`config.mk`:
```
export PLATFORM = ihp-sg13g2
export DESIGN_NAME = udp_frame_packer_flat
export DESIGN_NICKNAME = d
export VERILOG_FILES = /design/src/rtl/udp_frame_packer_pkg.sv /design/src/rtl/udp_frame_packer_if.sv /design/src/rtl/udp_frame_packer_hdr_buf.sv /design/src/rtl/udp_frame_packer.sv /design/src/flat_wrapper.sv
export SDC_FILE = /design/constraint.sdc
export NUM_CORES = 1
export LEC_CHECK = 0
export ABC_AREA = 1
export BUFFER_PORTS_ARGS = -buffer_cell sg13g2_buf_4
export CAP_MARGIN = 10
export CORE_MARGIN = 30
export CORE_UTILIZATION = 52
export DETAILED_ROUTE_END_ITERATION = 8
export PLACE_DENSITY = 0.79
export SYNTH_ARGS = -nofsm -noshare
export SYNTH_HDL_FRONTEND = slang
export SYNTH_SLANG_ARGS = --single-unit
export TNS_END_PERCENT = 10
```
`constraint.sdc`:
```
create_clock -name clk -period 1.3 [get_ports clk]
set_input_delay 0.065 -clock clk [delete_from_list [all_inputs] [get_ports clk]]
set_output_delay 0.065 -clock clk [all_outputs]
set_load 0.1 [all_outputs]
```
`src/rtl/udp_frame_packer_pkg.sv`:
```
// Shared definitions for the UDP frame packer.
// Holds the FSM state encoding, the default frame geometry, the trailer word
// bit positions and a helper that assembles the trailer word.
package udp_frame_pack_pkg;

  // Default frame geometry
  localparam int DEF_HDR_WORDS  = 3;
  localparam int DEF_DATA_WORDS = 160;

  // FSM state encoding
  localparam logic [2:0] S_COLLECT = 3'd0;
  localparam logic [2:0] S_HDR     = 3'd1;
  localparam logic [2:0] S_DATA    = 3'd2;
  localparam logic [2:0] S_PAD     = 3'd3;
  localparam logic [2:0] S_DRAIN   = 3'd4;
  localparam logic [2:0] S_TRAIL   = 3'd5;

  // Trailer word layout
  localparam int BKG_BIT     = 31;
  localparam int LEN_ERR_BIT = 30;
  localparam int HDR_ERR_BIT = 29;
  localparam int FCNT_W      = 27;

  // Assemble the status trailer; bits [28:27] stay zero.
  function automatic logic [31:0] build_trailer(input logic              bkg,
                                                input logic              len_err,
                                                input logic              hdr_err,
                                                input logic [FCNT_W-1:0] fcnt);
    logic [31:0] w;
    w               = 32'd0;
    w[BKG_BIT]      = bkg;
    w[LEN_ERR_BIT]  = len_err;
    w[HDR_ERR_BIT]  = hdr_err;
    w[FCNT_W-1:0]   = fcnt;
    return w;
  endfunction

endpackage

```
`src/rtl/udp_frame_packer_if.sv`:
```
// Avalon-ST stream bundle (ready latency 0) used for the header sink, the
// data sink and the packet source of the UDP frame packer.
//   master : drives data/valid/startofpacket/endofpacket/empty, samples ready
//   slave  : samples data/valid/startofpacket/endofpacket/empty, drives ready
interface udp_frame_packer_if #(
  parameter int DW = 32
);
  logic [DW-1:0] data;
  logic          valid;
  logic          ready;
  logic          startofpacket;
  logic          endofpacket;
  logic [1:0]    empty;

  modport master (
    output data, valid, startofpacket, endofpacket, empty,
    input  ready
  );

  modport slave (
    input  data, valid, startofpacket, endofpacket, empty,
    output ready
  );
endinterface

```
`src/rtl/udp_frame_packer_hdr_buf.sv`:
```
// Header buffer for the UDP frame packer.
// Collects up to N header words (sop/eop framed), flags malformed headers and
// replays the stored words through a read index.
// Ports:
//   clk, rst_n           clock, async active-low reset
//   wr_en_i              header word accepted this cycle
//   wr_data_i/sop/eop    accepted word and its framing flags
//   rd_adv_i             advance read index (header word sent)
//   clr_err_i            clear hdr_err (frame finished)
//   rd_data_o            word at read index
//   rd_first_o/rd_last_o read index is at first / last slot
//   done_o               accepted word completes the header
//   hdr_err_o            header was short or restarted
module frame_hdr_buf
  import udp_frame_pack_pkg::*;
#(
  parameter int N = DEF_HDR_WORDS
) (
  input  logic        clk,
  input  logic        rst_n,
  input  logic        wr_en_i,
  input  logic [31:0] wr_data_i,
  input  logic        wr_sop_i,
  input  logic        wr_eop_i,
  input  logic        rd_adv_i,
  input  logic        clr_err_i,
  output logic [31:0] rd_data_o,
  output logic        rd_first_o,
  output logic        rd_last_o,
  output logic        done_o,
  output logic        hdr_err_o
);

  localparam int IW = (N > 1) ? $clog2(N) : 1;
  localparam logic [IW:0]   CNT_LAST = (IW+1)'(N - 1);
  localparam logic [IW-1:0] IDX_LAST = IW'(N - 1);
  localparam bit SINGLE = (N == 1);

  logic [31:0]   buf_q [N];
  logic [31:0]   buf_d [N];
  logic [IW:0]   wr_cnt_q, wr_cnt_d;
  logic [IW-1:0] rd_idx_q, rd_idx_d;
  logic          hdr_err_q, hdr_err_d;

  // Write side: store words, detect completion and malformed headers
  always_comb begin
    buf_d     = buf_q;
    wr_cnt_d  = wr_cnt_q;
    hdr_err_d = hdr_err_q;
    done_o    = 1'b0;
    if (clr_err_i) begin
      hdr_err_d = 1'b0;
    end else begin
      hdr_err_d = hdr_err_q;
    end
    if (wr_en_i) begin
      if (wr_sop_i) begin
        // sop always (re)starts at slot 0; other slots cleared so a short
        // header reads back zeros in the unfilled positions
        for (int i = 1; i < N; i++) begin
          buf_d[i] = 32'd0;
        end
        buf_d[0] = wr_data_i;
        if (wr_cnt_q != '0) begin
          hdr_err_d = 1'b1;
        end else begin
          hdr_err_d = hdr_err_d;
        end
        if (SINGLE) begin
          done_o   = 1'b1;
          wr_cnt_d = '0;
        end else if (wr_eop_i) begin
          done_o    = 1'b1;
          wr_cnt_d  = '0;
          hdr_err_d = 1'b1;
        end else begin
          wr_cnt_d = (IW+1)'(1);
        end
      end else if (wr_cnt_q == '0) begin
        // stray word before any sop: dropped
        wr_cnt_d = '0;
      end else begin
        buf_d[wr_cnt_q[IW-1:0]] = wr_data_i;
        if (wr_cnt_q == CNT_LAST) begin
          done_o   = 1'b1;
          wr_cnt_d = '0;
        end else if (wr_eop_i) begin
          done_o    = 1'b1;
          wr_cnt_d  = '0;
          hdr_err_d = 1'b1;
        end else begin
          wr_cnt_d = wr_cnt_q + (IW+1)'(1);
        end
      end
    end else begin
      wr_cnt_d = wr_cnt_q;
    end
  end

  // Read side: index wraps to 0 after the last slot is sent
  always_comb begin
    if (rd_adv_i) begin
      if (rd_idx_q == IDX_LAST) begin
        rd_idx_d = '0;
      end else begin
        rd_idx_d = rd_idx_q + IW'(1);
      end
    end else begin
      rd_idx_d = rd_idx_q;
    end
  end

  // State registers
  always_ff @(posedge clk or negedge rst_n) begin
    if (!rst_n) begin
      for (int i = 0; i < N; i++) begin
        buf_q[i] <= 32'd0;
      end
      wr_cnt_q  <= '0;
      rd_idx_q  <= '0;
      hdr_err_q <= 1'b0;
    end else begin
      buf_q     <= buf_d;
      wr_cnt_q  <= wr_cnt_d;
      rd_idx_q  <= rd_idx_d;
      hdr_err_q <= hdr_err_d;
    end
  end

  assign rd_data_o  = buf_q[rd_idx_q];
  assign rd_first_o = (rd_idx_q == '0);
  assign rd_last_o  = (rd_idx_q == IDX_LAST);
  assign hdr_err_o  = hdr_err_q;

endmodule

```
`src/rtl/udp_frame_packer.sv`:
```
// UDP frame packer: joins a buffered header and a pass-through data stream
// into one Avalon-ST packet, forces the data length and appends a status
// trailer (bkg_sub_on, len_err, hdr_err, frame counter).
// Ports:
//   clk, rst_n   clock, async active-low reset
//   bkg_sub_on   background-subtraction-active flag
//   hdr_in       header sink  (empty ignored)
//   data_in      data sink    (empty ignored)
//   out          packet source (empty always 0)
module udp_frame_packer
  import udp_frame_pack_pkg::*;
#(
  parameter int HDR_WORDS  = DEF_HDR_WORDS,
  parameter int DATA_WORDS = DEF_DATA_WORDS
) (
  input  logic                clk,
  input  logic                rst_n,
  input  logic                bkg_sub_on,
  udp_frame_packer_if.slave   hdr_in,
  udp_frame_packer_if.slave   data_in,
  udp_frame_packer_if.master  out
);

  localparam int DCW = $clog2(DATA_WORDS + 1);
  localparam logic [DCW-1:0] D_LAST = DCW'(DATA_WORDS - 1);

  logic [2:0]        state_q, state_d;
  logic [DCW-1:0]    d_cnt_q, d_cnt_d;
  logic [FCNT_W-1:0] frame_cnt_q, frame_cnt_d;
  logic              len_err_q, len_err_d;
  logic              bkg_q, bkg_d;
  logic              active_q;

  logic        hdr_ready_s, data_ready_s;
  logic        out_valid_s, out_sop_s, out_eop_s;
  logic [31:0] out_data_s;
  logic        hdr_wr_s, out_hs_s, data_hs_s;
  logic        rd_adv_s, clr_err_s;
  logic [31:0] hdr_rd_data_s;
  logic        hdr_rd_first_s, hdr_rd_last_s, hdr_done_s, hdr_err_s;
  logic        unused_empty_s;

  assign unused_empty_s = ^{hdr_in.empty, data_in.empty};

  assign hdr_wr_s  = hdr_in.valid && hdr_ready_s;
  assign out_hs_s  = out_valid_s && out.ready;
  assign data_hs_s = data_in.valid && data_ready_s;
  assign rd_adv_s  = (state_q == S_HDR) && out_hs_s;
  assign clr_err_s = (state_q == S_TRAIL) && out_hs_s;

  frame_hdr_buf #(
    .N (HDR_WORDS)
  ) u_hdr_buf (
    .clk        (clk),
    .rst_n      (rst_n),
    .wr_en_i    (hdr_wr_s),
    .wr_data_i  (hdr_in.data),
    .wr_sop_i   (hdr_in.startofpacket),
    .wr_eop_i   (hdr_in.endofpacket),
    .rd_adv_i   (rd_adv_s),
    .clr_err_i  (clr_err_s),
    .rd_data_o  (hdr_rd_data_s),
    .rd_first_o (hdr_rd_first_s),
    .rd_last_o  (hdr_rd_last_s),
    .done_o     (hdr_done_s),
    .hdr_err_o  (hdr_err_s)
  );

  // Output mux and ready generation, driven from the current state
  always_comb begin
    hdr_ready_s  = 1'b0;
    data_ready_s = 1'b0;
    out_valid_s  = 1'b0;
    out_sop_s    = 1'b0;
    out_eop_s    = 1'b0;
    out_data_s   = 32'd0;
    case (state_q)
      S_COLLECT: begin
        // held low for the first cycle after reset release
        hdr_ready_s = active_q;
      end
      S_HDR: begin
        out_valid_s = 1'b1;
        out_data_s  = hdr_rd_data_s;
        out_sop_s   = hdr_rd_first_s;
      end
      S_DATA: begin
        out_valid_s  = data_in.valid;
        out_data_s   = data_in.data;
        data_ready_s = out.ready;
      end
      S_PAD: begin
        out_valid_s = 1'b1;
      end
      S_DRAIN: begin
        data_ready_s = 1'b1;
      end
      S_TRAIL: begin
        out_valid_s = 1'b1;
        out_eop_s   = 1'b1;
        out_data_s  = build_trailer(bkg_q, len_err_q, hdr_err_s, frame_cnt_q);
      end
      default: begin
        out_valid_s = 1'b0;
      end
    endcase
  end

  // Next-state logic: FSM, data counter, flags, frame counter
  always_comb begin
    state_d     = state_q;
    d_cnt_d     = d_cnt_q;
    frame_cnt_d = frame_cnt_q;
    len_err_d   = len_err_q;
    bkg_d       = bkg_q;
    case (state_q)
      S_COLLECT: begin
        if (hdr_done_s) begin
          state_d = S_HDR;
        end else begin
          state_d = S_COLLECT;
        end
      end
      S_HDR: begin
        if (out_hs_s && hdr_rd_last_s) begin
          state_d = S_DATA;
          d_cnt_d = '0;
        end else begin
          state_d = S_HDR;
        end
      end
      S_DATA: begin
        if (data_hs_s) begin
          d_cnt_d = d_cnt_q + DCW'(1);
          if (d_cnt_q == '0) begin
            bkg_d = bkg_sub_on;
          end else begin
            bkg_d = bkg_q;
          end
          if (d_cnt_q == D_LAST) begin
            if (data_in.endofpacket) begin
              state_d = S_TRAIL;
            end else begin
              // too long: swallow the rest up to eop
              state_d   = S_DRAIN;
              len_err_d = 1'b1;
            end
          end else if (data_in.endofpacket) begin
            // too short: zero-fill the remaining slots
            state_d   = S_PAD;
            len_err_d = 1'b1;
          end else begin
            state_d = S_DATA;
          end
        end else begin
          state_d = S_DATA;
        end
      end
      S_PAD: begin
        if (out_hs_s) begin
          d_cnt_d = d_cnt_q + DCW'(1);
          if (d_cnt_q == D_LAST) begin
            state_d = S_TRAIL;
          end else begin
            state_d = S_PAD;
          end
        end else begin
          state_d = S_PAD;
        end
      end
      S_DRAIN: begin
        if (data_hs_s && data_in.endofpacket) begin
          state_d = S_TRAIL;
        end else begin
          state_d = S_DRAIN;
        end
      end
      S_TRAIL: begin
        if (out_hs_s) begin
          frame_cnt_d = frame_cnt_q + FCNT_W'(1);
          len_err_d   = 1'b0;
          d_cnt_d     = '0;
          state_d     = S_COLLECT;
        end else begin
          state_d = S_TRAIL;
        end
      end
      default: begin
        state_d = S_COLLECT;
      end
    endcase
  end

  // State registers
  always_ff @(posedge clk or negedge rst_n) begin
    if (!rst_n) begin
      state_q     <= S_COLLECT;
      d_cnt_q     <= '0;
      frame_cnt_q <= '0;
      len_err_q   <= 1'b0;
      bkg_q       <= 1'b0;
      active_q    <= 1'b0;
    end else begin
      state_q     <= state_d;
      d_cnt_q     <= d_cnt_d;
      frame_cnt_q <= frame_cnt_d;
      len_err_q   <= len_err_d;
      bkg_q       <= bkg_d;
      active_q    <= 1'b1;
    end
  end

  assign out.data          = out_data_s;
  assign out.valid         = out_valid_s;
  assign out.startofpacket = out_sop_s;
  assign out.endofpacket   = out_eop_s;
  assign out.empty         = 2'd0;
  assign hdr_in.ready      = hdr_ready_s;
  assign data_in.ready     = data_ready_s;

endmodule

```
`src/flat_wrapper.sv`:
```
// flat-port wrapper written by rule: the top's interface ports become plain ports
module udp_frame_packer_flat import udp_frame_pack_pkg::*;
#(
  parameter int HDR_WORDS  = DEF_HDR_WORDS,
  parameter int DATA_WORDS = DEF_DATA_WORDS
)
  (clk, rst_n, bkg_sub_on, hdr_in_data, hdr_in_valid, hdr_in_startofpacket, hdr_in_endofpacket, hdr_in_empty, hdr_in_ready, data_in_data, data_in_valid, data_in_startofpacket, data_in_endofpacket, data_in_empty, data_in_ready, out_data, out_valid, out_startofpacket, out_endofpacket, out_empty, out_ready);
  udp_frame_packer_if hdr_in_i ();
  udp_frame_packer_if data_in_i ();
  udp_frame_packer_if out_i ();
  input  logic clk;
  input  logic rst_n;
  input  logic bkg_sub_on;
  input wire logic [$bits(hdr_in_i.data)-1:0] hdr_in_data;
  input wire logic [$bits(hdr_in_i.valid)-1:0] hdr_in_valid;
  input wire logic [$bits(hdr_in_i.startofpacket)-1:0] hdr_in_startofpacket;
  input wire logic [$bits(hdr_in_i.endofpacket)-1:0] hdr_in_endofpacket;
  input wire logic [$bits(hdr_in_i.empty)-1:0] hdr_in_empty;
  output wire logic [$bits(hdr_in_i.ready)-1:0] hdr_in_ready;
  input wire logic [$bits(data_in_i.data)-1:0] data_in_data;
  input wire logic [$bits(data_in_i.valid)-1:0] data_in_valid;
  input wire logic [$bits(data_in_i.startofpacket)-1:0] data_in_startofpacket;
  input wire logic [$bits(data_in_i.endofpacket)-1:0] data_in_endofpacket;
  input wire logic [$bits(data_in_i.empty)-1:0] data_in_empty;
  output wire logic [$bits(data_in_i.ready)-1:0] data_in_ready;
  output wire logic [$bits(out_i.data)-1:0] out_data;
  output wire logic [$bits(out_i.valid)-1:0] out_valid;
  output wire logic [$bits(out_i.startofpacket)-1:0] out_startofpacket;
  output wire logic [$bits(out_i.endofpacket)-1:0] out_endofpacket;
  output wire logic [$bits(out_i.empty)-1:0] out_empty;
  input wire logic [$bits(out_i.ready)-1:0] out_ready;
  assign hdr_in_i.data = hdr_in_data;
  assign hdr_in_i.valid = hdr_in_valid;
  assign hdr_in_i.startofpacket = hdr_in_startofpacket;
  assign hdr_in_i.endofpacket = hdr_in_endofpacket;
  assign hdr_in_i.empty = hdr_in_empty;
  assign hdr_in_ready = hdr_in_i.ready;
  assign data_in_i.data = data_in_data;
  assign data_in_i.valid = data_in_valid;
  assign data_in_i.startofpacket = data_in_startofpacket;
  assign data_in_i.endofpacket = data_in_endofpacket;
  assign data_in_i.empty = data_in_empty;
  assign data_in_ready = data_in_i.ready;
  assign out_data = out_i.data;
  assign out_valid = out_i.valid;
  assign out_startofpacket = out_i.startofpacket;
  assign out_endofpacket = out_i.endofpacket;
  assign out_empty = out_i.empty;
  assign out_i.ready = out_ready;
  udp_frame_packer #(.HDR_WORDS(HDR_WORDS), .DATA_WORDS(DATA_WORDS)) u_core (.clk(clk), .rst_n(rst_n), .bkg_sub_on(bkg_sub_on), .hdr_in(hdr_in_i), .data_in(data_in_i), .out(out_i));
endmodule
```
==> results_dict.tcl, run 1 <==
set metrics [dict create \
    outcome "finished, violations left" \
    failed_checks "fanout limit, setup timing" \
    floorplan.core_area_sq_um 24300 \
    rows 41 \
    muxShareOfSynthArea_pct 4.65 \
    power_frac_comb_pct 38.0 \
    power.share.switching_pct 32.6 \
    synth_xor_area_share_pct 3.04 \
    slew_headroom_pct 89.8 \
    finalWirelength_microns 37100 \
    cp_cell_sequence "nand2_2, nor2_2, nand4_1, nor3_2, nand3_1, nor2_2, nand2_2, buf_2, nor3_2, nand2b_1, xnor2_1" \
    gp_routability_congestion 0.520 \
    p_switching_mw 7.26 \
    clock_tree.htree_level_count 5 \
    synth_to_final_area_change_pct 45.7 \
    hold_slack_ns 0.0550 \
    final.setup_skew_ns 0.0236 \
    ant_nets 0 \
    tightest_slew_ns 0.255 \
    fin_ws_ns -0.270 \
    layout_commonest_cell "sg13g2_dfrbpq_1" \
    crit_fanout 3 \
    dp_slack_ns -0.0963 \
    crit_path_top_delay_cell "sg13g2_dfrbpq_2" \
    ios 117 \
    worst_setup_hold_path_clk_slew_ns 0.03 \
    period_share_pct 121 \
    grtUsagemetal2_pct 25.5 \
    metal2_length_microns 18800 \
    cts_buffer_depth 3 \
    path_class "register to register" \
    drt_first_iter_violations 711 \
    end_kind "register" \
    fin_nets 1178 \
    grt_first_pass_wirelength_microns 53300 \
    largest_stage_delay_worst_path_ns 0.19 \
    nature_of_the_critical_path_startpoint "register" \
    proportion_of_layout_cells_with_a_drive_suffix_above_1_pct 27.4 \
    numCtsBuffers 49 \
    drv_cap 0 \
    avgViaCountPerCell 6.74 \
    vdd.ir_drop.worst_v 0.0581 \
    leakage_nw 573 \
    cp_data_arrival_time_ns 1.83 \
    starting_density_pct 52.9 \
    syn_inst 783 \
    globalRoute.busiestLayer "Metal2" \
    synth-seq-cells 143 \
    port_buffers 109 \
    drt_first_pass_iters 4 \
    track_usage_pct 9.78 \
    via_count_of_the_first_global_routing_pass 7223 \
    worst-path-buf-inv 1 \
    timing.fmax_ghz 0.637 \
    die_h_microns 217 \
    syn_area_cell_sq_um 16.4 \
    tritoncts_clock_tree "built" \
    insertion_delay_ns 0.38 \
    drt-wirelength-per-cell_microns 33.3 \
    global_route.overflow_total 0 \
    grt_start_max_net_pins 17 \
    finalMaxSlewViolations 0 \
    clock_power_share_pct 23.9 \
    gr-usage-metal3_pct 14.2 \
    hold_viol_final 0 \
    detailed_route_via_count 7507 \
    hpwl_microns 23800 \
    synth-compound-area-share_pct 13.8 \
    floorplan.tapcells 0 \
    cp.required_ns 1.56 \
    power_report.internal_total_mw 15.0 \
    amount_of_wire_on_metal4_after_detailed_routing_microns 3550 \
    post-route-util_pct 77.1 \
    die_area_sq_um 47300 \
    drt_drc_violations_left 0 \
    synth-seq-area-share_pct 54.4 \
    largest_family_of_logic_cells_by_synthesized_area "simple AND/OR/NAND/NOR gates" \
    synth.yosys.warnings 1 \
    synthSimpleGateAreaFrac_pct 16.3 \
    detailroute.wirelength.metal3_microns 14500 \
    cts_num_sinks 143 \
    final-setup-viol-count 58 \
    grt.metal4_usage_pct 0.821 \
    critical_path.top_delay_family "simple AND/OR/NAND/NOR gates" \
    hold_class "primary input to register" \
    netlist_area_sq_um 12900 \
    synth_cell_type_count 31 \
    number_of_max_fanout_violations_in_the_final_report 1 \
    clockRootBuffer "sg13g2_buf_8" \
    die_x_microns 217 \
    power.density_cell_area_nw_per_um2 1190 \
    synth_ff_type "sg13g2_dfrbpq_1" \
    setup_repair_after_global_routing_missed_its_margin "yes" \
    grt_antenna_before_repair 0 \
    most-common-layout-cells "sg13g2_dfrbpq_1, sg13g2_inv_1, sg13g2_o21ai_1, sg13g2_buf_8, sg13g2_nand3_1" \
    seq_power_share_pct 38.1 \
    fin_crit_ns 1.57 \
    n_antenna_cell 0 \
]
state kept, by name, indices dropped and copies added, names as in the netlist, 2 cells and up:
name / flops
u_core.u_hdr_buf.buf_q: 96
u_core.frame_cnt_q: 27
u_core.d_cnt_q: 8
u_core.state_q: 3
u_core.u_hdr_buf.wr_cnt_q: 3
u_core.u_hdr_buf.rd_idx_q: 2
final timing paths:
check / start / end / slack [ns] / cells past startpoint
max: u_core.frame_cnt_q[0] / u_core.frame_cnt_q[17] / -0.27 / 11
min: out_ready / u_core.d_cnt_q[3] / 0.05 / 5
max reg2reg: u_core.frame_cnt_q[0] / u_core.frame_cnt_q[17] / -0.27 / 11
min reg2reg: u_core.frame_cnt_q[14] / u_core.frame_cnt_q[14] / 0.29 / 1
max in group asynchronous: rst_n / u_core.d_cnt_q[5] / 0.88 / 3
min in group asynchronous: rst_n / u_core.u_hdr_buf.buf_q[95] / 0.07 / 2
worst reg2reg max path: cells and delay by family, from the launching register on:
family                 cells  stage delay (ns)
flip-flops                 1             0.19
AND/OR/NAND/NOR            9             1.10
buffers and inverters      1             0.10
XOR/XNOR                   1             0.10
power by group through the flow:
stage | combinational [mW] | clock, mW | sequential, mW
2_1_floorplan | 4.53 | 0 | 8.27
3_3_place_gp | 6.66 | 0 | 8.38
3_5_place_dp | 6.73 | 0 | 8.42
4_1_cts | 7.89 | 5.29 | 8.42
5_1_grt | 8.89 | 5.51 | 8.56
6_report | 8.45 | 5.33 | 8.48
layer usage:
metal | up-vias | part of all wire (%)
Metal2 | 3499 | 51
Metal4 | 19 | 9.6
Metal5 | - | 0.38
Metal1 | 3432 | -
Metal3 | 557 | 39
cells by family (layout without fill, tap and decap cells):
| logic type | after synthesis | in the layout |
|---|---|---|
| AOI/OAI and AO/OA | 178 | 178 |
| xor gates and xnor gates | 27 | 27 |
| buffers and inverters | 157 | 487 |
| DFF | 143 | 143 |
| muxes | 33 | 33 |
| other | 2 | 3 |
| and+or+nand+nor | 243 | 243 |
final cells by class:
| cell class | instances | area (sq um) |
|---|---|---|
| Inverter | 111 | 648 |
| Clock buffer | 50 | 1510 |
| Multi-Input combinational cell | 481 | 4980 |
| Timing Repair Buffer | 311 | 4500 |
| Tie cell | 3 | 21.8 |
| Clock inverter | 15 | 81.6 |
| Fill cell | 811 | 5560 |
| Sequential cell | 143 | 7020 |
synthesized netlist by cell type (3+ instances only):
library cell,count,area share [%]
sg13g2_o21ai_1,99,7.0
sg13g2_xor2_1,9,1.0
sg13g2_nand2b_1,16,1.1
sg13g2_nor2_2,5,0.42
sg13g2_a221oi_1,14,1.6
sg13g2_a22oi_1,45,3.8
sg13g2_inv_4,3,0.25
sg13g2_nand4_1,9,0.76
sg13g2_nand2_2,3,0.25
sg13g2_nor3_2,4,0.51
sg13g2_nor3_1,7,0.49
sg13g2_buf_1,27,1.5
sg13g2_dfrbpq_1,143,54
sg13g2_nor2_1,39,2.2
sg13g2_inv_1,105,4.4
sg13g2_a21oi_1,19,1.3
sg13g2_nand3_1,93,6.6
sg13g2_xnor2_1,18,2.0
sg13g2_inv_2,3,0.17
sg13g2_buf_2,19,1.3
sg13g2_nand2_1,61,3.4
sg13g2_mux2_1,33,4.6
per-stage QoR:
stage / power [mW] / cells / area [sq um] / TNS [ns]
floorplan: 12.8 / 784 / 13000 / -70.75
detailed placement: 15.2 / 992 / 15500 / -1.48
global placement: 15.0 / 992 / 15500 / -0.601
CTS: 21.6 / 1105 / 18400 / -7.70
global route: 23.0 / 1114 / 18800 / -15.32
finish: 22.3 / 1114 / 18800 / -10.07
what timing repair did:
item | 4_1_cts | 5_1_grt
endpoints found under the hold margin | 103 | 0
endpoints found under the setup margin | 65 | 146
hold buffers | 36 | 0
setup buffers | 12 | 9
gates resized for setup | 94 | 68
pin swaps | 22 | 35
No activity file was read; power rests on OpenSTA's default activity.
==> run 2: changes to the inputs <==
--- a/config.mk
+++ b/config.mk
@@ -9,10 +9,11 @@
 export BUFFER_PORTS_ARGS = -buffer_cell sg13g2_buf_4
 export CAP_MARGIN = 10
 export CORE_MARGIN = 30
-export CORE_UTILIZATION = 52
+export CORE_UTILIZATION = 53
 export DETAILED_ROUTE_END_ITERATION = 8
 export PLACE_DENSITY = 0.79
 export SYNTH_ARGS = -nofsm -noshare
 export SYNTH_HDL_FRONTEND = slang
+export SYNTH_HIERARCHICAL = 1
 export SYNTH_SLANG_ARGS = --single-unit
 export TNS_END_PERCENT = 10
==> run 2 against run 1 <==
The flow still finishes with violations (fanout limit, setup timing). Critical path depth up 2. Core utilization down 0.28 points. Critical path type unchanged. Routed wire length up 5.3%. Critical endpoint is now u_core/d_cnt_q[7]. Sequential cell count unchanged. Highest routed layer unchanged.
==> results_dict.tcl, run 2 <==
set metrics [dict create \
    outcome "finished, violations left" \
    failed_checks "fanout limit, setup timing" \
    floorplan.core_area_sq_um 26700 \
    synthMostInstantiatedCell "sg13g2_nand2_1" \
    number_of_max_fanout_violations_in_the_final_report 1 \
    floorplan.tapcells 0 \
    cts_num_sinks 143 \
    syn_inst 985 \
    dp.cells 1215 \
    nature_of_the_critical_path_startpoint "register" \
    nFillCells 1029 \
    timing.fmax_ghz 0.655 \
    cts_buffer_depth 3 \
    final_cells 1352 \
    numCtsBuffers 49 \
    drt-wirelength-per-cell_microns 28.9 \
    detailed_route_via_count 8513 \
    drv_cap 0 \
    worst_setup_hold_path_clk_slew_ns 0.03 \
    power.density_cell_area_nw_per_um2 1040 \
    port_buffers 109 \
    largest-register "u_core/u_hdr_buf/buf_q" \
    r2r_start "u_core/state_q[1]" \
    grt_start_max_net_pins 17 \
    synth_ff_type "sg13g2_dfrbpq_1" \
    clockRootBuffer "sg13g2_buf_8" \
    ios 117 \
    die_area_sq_um 50500 \
    post_dp_cell_area_sq_um 16900 \
    drt_first_pass_iters 4 \
    hold_slack_ns 0.0475 \
    synth-seq-cells 143 \
    starting_density_pct 53.9 \
    tightest_slew_ns 0.254 \
    synth_top_area_share_pct 48.7 \
    end_kind "register" \
    most-common-layout-cells "sg13g2_nand2_1, sg13g2_dfrbpq_1, sg13g2_buf_1" \
    gp_routability_congestion 0.529 \
    proportion_of_layout_cells_with_a_drive_suffix_above_1_pct 28.4 \
    layout.cell_area.non_filler_sq_um 20500 \
    hp-start "data_in_valid" \
    grt_antenna_before_repair 0 \
    setup_repair_after_global_routing_missed_its_margin "yes" \
    layout_commonest_cell "sg13g2_nand2_1" \
    drt_first_iter_violations 664 \
    hpwl_microns 25700 \
    dp_slack_ns -0.152 \
    insertion_delay_ns 0.38 \
    finalMaxSlewViolations 0 \
    final-setup-viol-count 66 \
    finalWirelength_microns 39100 \
    synth_cell_type_count 29 \
    die_h_microns 225 \
    crit_fanout 4 \
    drt_drc_violations_left 0 \
    cp_data_arrival_time_ns 1.75 \
    ant_nets 0 \
    via_count_of_the_first_global_routing_pass 8247 \
    fin_ws_ns -0.226 \
    largest_reg_flops 96 \
    synth_top_area_cell "sg13g2_dfrbpq_1" \
    largest_stage_delay_worst_path_ns 0.20 \
    avgViaCountPerCell 6.30 \
    fin_nets 1417 \
    hold_class "primary input to register" \
    synth.top_cells.by_area "sg13g2_dfrbpq_1, sg13g2_nand2_1, sg13g2_nand4_1" \
    totalPowerFinal_mw 21.3 \
    synth.cells.most_frequent "sg13g2_nand2_1, sg13g2_dfrbpq_1, sg13g2_nand4_1" \
    track_usage_pct 9.90 \
    synth.yosys.warnings 5 \
    critical_path.top_delay_family "simple AND/OR/NAND/NOR gates" \
    cp_cell_sequence "inv_2, nand3_1, buf_2, inv_2, buf_1, buf_1, o21ai_1, nand2_1, nor2_2, nand2_2, nor2_2, nand3_1, o21ai_1" \
    n_antenna_cell 0 \
    fin_crit_ns 1.53 \
    synth_to_final_area_change_pct 42.6 \
    synth-seq-area-share_pct 48.7 \
    crit_path_top_delay_cell "sg13g2_dfrbpq_2" \
    leakage_nw 601 \
    clock_tree.htree_level_count 5 \
    cp.required_ns 1.53 \
    path_class "register to register" \
    worstSetupStartpoint "u_core/state_q[1]" \
    netlist_area_sq_um 14400 \
    hold_viol_final 0 \
    reg_top3 "u_core/u_hdr_buf/buf_q: 96 flops, u_core/frame_cnt_q: 27 flops, u_core/d_cnt_q: 8 flops" \
    rows 43 \
    grt_first_pass_wirelength_microns 57900 \
    global_route.overflow_total 0 \
    vdd.ir_drop.worst_v 0.0146 \
    period_share_pct 117 \
    slew_headroom_pct 89.9 \
    syn_area_cell_sq_um 14.6 \
    worst-path-buf-inv 5 \
    tritoncts_clock_tree "built" \
    die_x_microns 225 \
    final.setup_skew_ns 0.0134 \
]
[run 2: cell types whose count changed in the layout (fill, tap and decap cells not counted), sizes merged, moves of 9 or more]
cell	delta
a221oi	-14
a22oi	-41
buf	+59
inv	-64
mux2	-32
nand2	+359
nand2b	-9
nand3	-20
nand4	+95
nor2	-16
o21ai	-80
[run 2: cell families (layout without fill, tap and decap cells)]
| group | count (synthesis) | count (layout) | synth area share [%] |
|---|---|---|---|
| other | 2 | 3 | 0.101 |
| xor gates and xnor gates | 18 | 18 | 1.82 |
| buffers and inverters | 117 | 483 | 7.77 |
| and+or+nand+nor | 664 | 664 | 38.9 |
| DFF | 143 | 143 | 48.7 |
| muxes | 1 | 1 | 0.126 |
| AOI/OAI and AO/OA | 40 | 40 | 2.57 |
[run 2: tightest hold or removal path: cells and delay by family]
kind          cells  cell delay [ns]
simple gates      2             0.10
buf+inv           2             0.11
mux               1             0.10
[run 2: worst paths after layout]
kind / endpoint / slack [ns] / depth (start not counted)
setup / recovery: u_core/d_cnt_q[7] / -0.23 / 13
hold / removal: u_core/bkg_q / 0.05 / 5
setup reg to reg: u_core/d_cnt_q[7] / -0.23 / 13
hold reg to reg: u_core/u_hdr_buf/buf_q[93] / 0.28 / 2
max in group asynchronous: u_core/u_hdr_buf/buf_q[68] / 0.46 / 4
min in group asynchronous: u_core/u_hdr_buf/buf_q[32] / 0.31 / 2
[run 2: per-layer routing]
layer	wire, microns	track usage (%)	vias to the layer above	share of wire (%)
Metal2	20600	26.2	3957	53
Metal1	-	-	4089	-
Metal4	3090	0.486	4	7.9
Metal5	4	0	-	0.010
Metal3	15400	14.2	463	39
[run 2: what timing repair did]
action	4_1_cts	5_1_grt
setup buffers	27	13
resized for setup	132	57
endpoints found under the hold margin	102	0
hold buffers	37	0
pin swaps	56	59
setup endpoints to repair	95	119
[run 2: where the power goes]
| part | total [mW] | switching [mW] | internal [mW] |
|---|---|---|---|
| registers | 8.38 | 0.571 | 7.80 |
| clock network | 5.34 | 1.66 | 3.68 |
| logic | 7.56 | 4.50 | 3.06 |
| total | 21.3 | 6.72 | 14.5 |
[run 2: through the flow]
stage	utilization (%)	TNS [ns]
after floorplan	-	-29.83
after global routing	76.8	-13.34
after global placement	63.3	0
after detailed placement	63.4	-3.78
final	76.8	-7.94
after CTS	75.6	-5.24
[run 2: cell type report]
type	instances	area (sq um)	area share, %
Sequential cell	143	7010	34.2
Multi-Input combinational cell	723	6470	31.6
Timing Repair Buffer	372	5120	25.0
Clock buffer	49	1500	7.34
Inverter	47	287	1.40
Clock inverter	15	81.6	0.398
Tie cell	3	21.8	0.106
==> run 3: changes to the inputs <==
--- a/config.mk
+++ b/config.mk
@@ -8,10 +8,11 @@
 export ABC_AREA = 1
 export BUFFER_PORTS_ARGS = -buffer_cell sg13g2_buf_4
 export CAP_MARGIN = 10
+export CORE_ASPECT_RATIO = 0.75
 export CORE_MARGIN = 30
-export CORE_UTILIZATION = 53
+export CORE_UTILIZATION = 45
 export DETAILED_ROUTE_END_ITERATION = 8
-export PLACE_DENSITY = 0.79
+export PLACE_DENSITY = 0.7
 export SYNTH_ARGS = -nofsm -noshare
 export SYNTH_HDL_FRONTEND = slang
 export SYNTH_HIERARCHICAL = 1
==> run 3 against run 2 <==
The flow still finishes with violations (fanout limit, setup timing). Core utilization decreased by 10 points. Global-route usage decreased by 1.3 points. First-iteration DRC count decreased by 34%. Final cell count increased by 0.96%. Register-to-register slack got worse by 0.02 ns. Maximum frequency decreased by 1.1%. Cell area increased by 1.3%. Power increased by 0.51%. Critical path type unchanged.
==> results_dict.tcl, run 3 (same netlist as run 2, synthesis figures left out) <==
set metrics [dict create \
    outcome "finished, violations left" \
    failed_checks "fanout limit, setup timing" \
    drt-wirelength-per-cell_microns 27.7 \
    cts_num_sinks 143 \
    clock_tree.htree_level_count 5 \
    final-setup-viol-count 53 \
    clock_power_share_pct 24.8 \
    drt_first_pass_iters 4 \
    final_cells 1365 \
    final.setup_skew_ns 0.00667 \
    grt_first_pass_wirelength_microns 57100 \
    power.share.switching_pct 31.0 \
    most-common-layout-cells "sg13g2_nand2_1, sg13g2_dfrbpq_1, sg13g2_buf_1" \
    avgViaCountPerCell 5.96 \
    detailroute.wirelength.metal3_microns 17800 \
    finalMaxSlewViolations 0 \
    fin_nets 1430 \
    drt_first_iter_violations 435 \
    hold_slack_ns 0.0346 \
    hold_class "primary input to register" \
    hold_viol_final 0 \
    tritoncts_clock_tree "built" \
    cp_data_arrival_time_ns 1.79 \
    slew_headroom_pct 85.8 \
    floorplan.core_area_sq_um 31100 \
    proportion_of_layout_cells_with_a_drive_suffix_above_1_pct 29.2 \
    hpwl_microns 28000 \
    n_antenna_cell 0 \
    starting_density_pct 46.2 \
    leakage_nw 846 \
    die_h_microns 215 \
    setup_repair_after_global_routing_missed_its_margin "yes" \
    largest-register "u_core/u_hdr_buf/buf_q" \
    grt_antenna_before_repair 0 \
    worst_setup_hold_path_clk_slew_ns 0.02 \
    timing.fmax_ghz 0.648 \
    largest_reg_flops 96 \
    end_kind "register" \
    layout.cell_area.non_filler_sq_um 20800 \
    floorplan.tapcells 0 \
    seq_power_share_pct 39.3 \
    post_dp_cell_area_sq_um 17100 \
    track_usage_pct 8.59 \
    path_class "register to register" \
    crit_fanout 5 \
    via_count_of_the_first_global_routing_pass 8222 \
    reg_top3 "u_core/u_hdr_buf/buf_q: 96 flops, u_core/frame_cnt_q: 27 flops, u_core/d_cnt_q: 8 flops" \
    grt_start_max_net_pins 17 \
    die_area_sq_um 57200 \
    vdd.ir_drop.worst_v 0.0253 \
    cts_buffer_depth 3 \
    drt_drc_violations_left 0 \
    power_report.internal_total_mw 14.8 \
    ant_nets 0 \
    tightest_slew_ns 0.355 \
    fin_crit_ns 1.54 \
    gp_routability_congestion 0.563 \
    metal2_length_microns 18700 \
    dp.cells 1220 \
    port_buffers 109 \
    nature_of_the_critical_path_startpoint "register" \
    numCtsBuffers 49 \
    layout_commonest_cell "sg13g2_nand2_1" \
    p_switching_mw 6.63 \
    fin_ws_ns -0.243 \
    insertion_delay_ns 0.37 \
    cp.required_ns 1.55 \
    finalWirelength_microns 37800 \
    amount_of_wire_on_metal4_after_detailed_routing_microns 1320 \
    number_of_max_fanout_violations_in_the_final_report 1 \
    ios 117 \
    rows 40 \
    drv_cap 0 \
    power.density_cell_area_nw_per_um2 1030 \
    period_share_pct 119 \
    clockRootBuffer "sg13g2_buf_8" \
    die_x_microns 266 \
    totalPowerFinal_mw 21.4 \
    topRoutingLayerUsed "Metal5" \
    synth_to_final_area_change_pct 44.5 \
    power_frac_comb_pct 36.0 \
    global_route.overflow_total 0 \
    detailed_route_via_count 8130 \
]
-- run 3: changes by cell type in the layout (fill, tap and decap cells not counted), sizes merged --
cell	delta
buf	+14
dlygate4sd3	-1
-- run 3: power by group through the flow --
stage               Sequential (mW)  Combinational, mW  Clock (mW)
finish                         8.40               7.69        5.29
global placement               8.34               6.07           0
CTS                            8.37               7.37        5.29
global route                   8.48               8.19        5.52
detailed placement             8.37               6.18           0
floorplan                      8.21               4.06           0
-- run 3: layout make-up --
type | count | area [sq um]
Clock inverter | 15 | 81.6
Sequential cell | 143 | 7020
Tie cell | 3 | 21.8
Multi-Input combinational cell | 723 | 6480
Timing Repair Buffer | 385 | 5390
Clock buffer | 49 | 1500
Inverter | 47 | 285
Fill cell | 1484 | 10400
-- run 3: layer usage --
metal / GRT usage (%) / vias to the layer above
Metal5: 0 / -
Metal3: 14.7 / 228
Metal2: 20.2 / 3780
Metal1: - / 4120
Metal4: 0.107 / 2
-- run 3: worst max-delay path: stages, from the launching register on --
cell and delay [ns]:
sg13g2_dfrbpq_2 0.20, sg13g2_inv_2 0.03, sg13g2_nand2_2 0.07, sg13g2_buf_8 0.09
sg13g2_nand2_2 0.04, sg13g2_nand3_1 0.09, sg13g2_buf_4 0.11, sg13g2_nor2_2 0.11
sg13g2_nand4_1 0.16, sg13g2_buf_4 0.12, sg13g2_nor3_2 0.14, sg13g2_nand3_1 0.15
sg13g2_xnor2_1 0.12
-- run 3: worst paths after layout --
check | startpoint | cells past startpoint | slack [ns] | end
worst min-delay path | data_in_endofpacket | 5 | 0.03 | u_core/state_q[0]
worst min register to register | u_core/u_hdr_buf/buf_q[6] | 2 | 0.28 | u_core/u_hdr_buf/buf_q[6]
max in group asynchronous | rst_n | 4 | 0.46 | u_core/frame_cnt_q[7]
min in group asynchronous | rst_n | 2 | 0.30 | u_core/u_hdr_buf/buf_q[90]
worst max register to register | u_core/state_q[2] | 12 | -0.24 | u_core/frame_cnt_q[23]
worst max-delay path | u_core/state_q[2] | 12 | -0.24 | u_core/frame_cnt_q[23]
-- run 3: timing repair --
| action | 4_1_cts | 5_1_grt |
|---|---|---|
| cloned | 0 | 0 |
| pin swaps | 51 | 48 |
| setup buffers | 32 | 15 |
| hold endpoints to repair | 101 | 0 |
| setup endpoints to repair | 138 | 111 |
| hold buffers | 36 | 0 |
| gates resized for setup | 122 | 74 |
-- run 3: metrics by stage --
step / setup WS [ns] / TNS [ns] / utilization [%]
after floorplan: -0.607 / -29.83 / -
after global placement: -0.0528 / -1.59 / 54.8
after detailed placement: -0.0683 / -3.16 / 54.9
after CTS: -0.140 / -4.30 / 65.3
after global routing: -0.297 / -12.96 / 66.7
final: -0.243 / -5.42 / 66.7
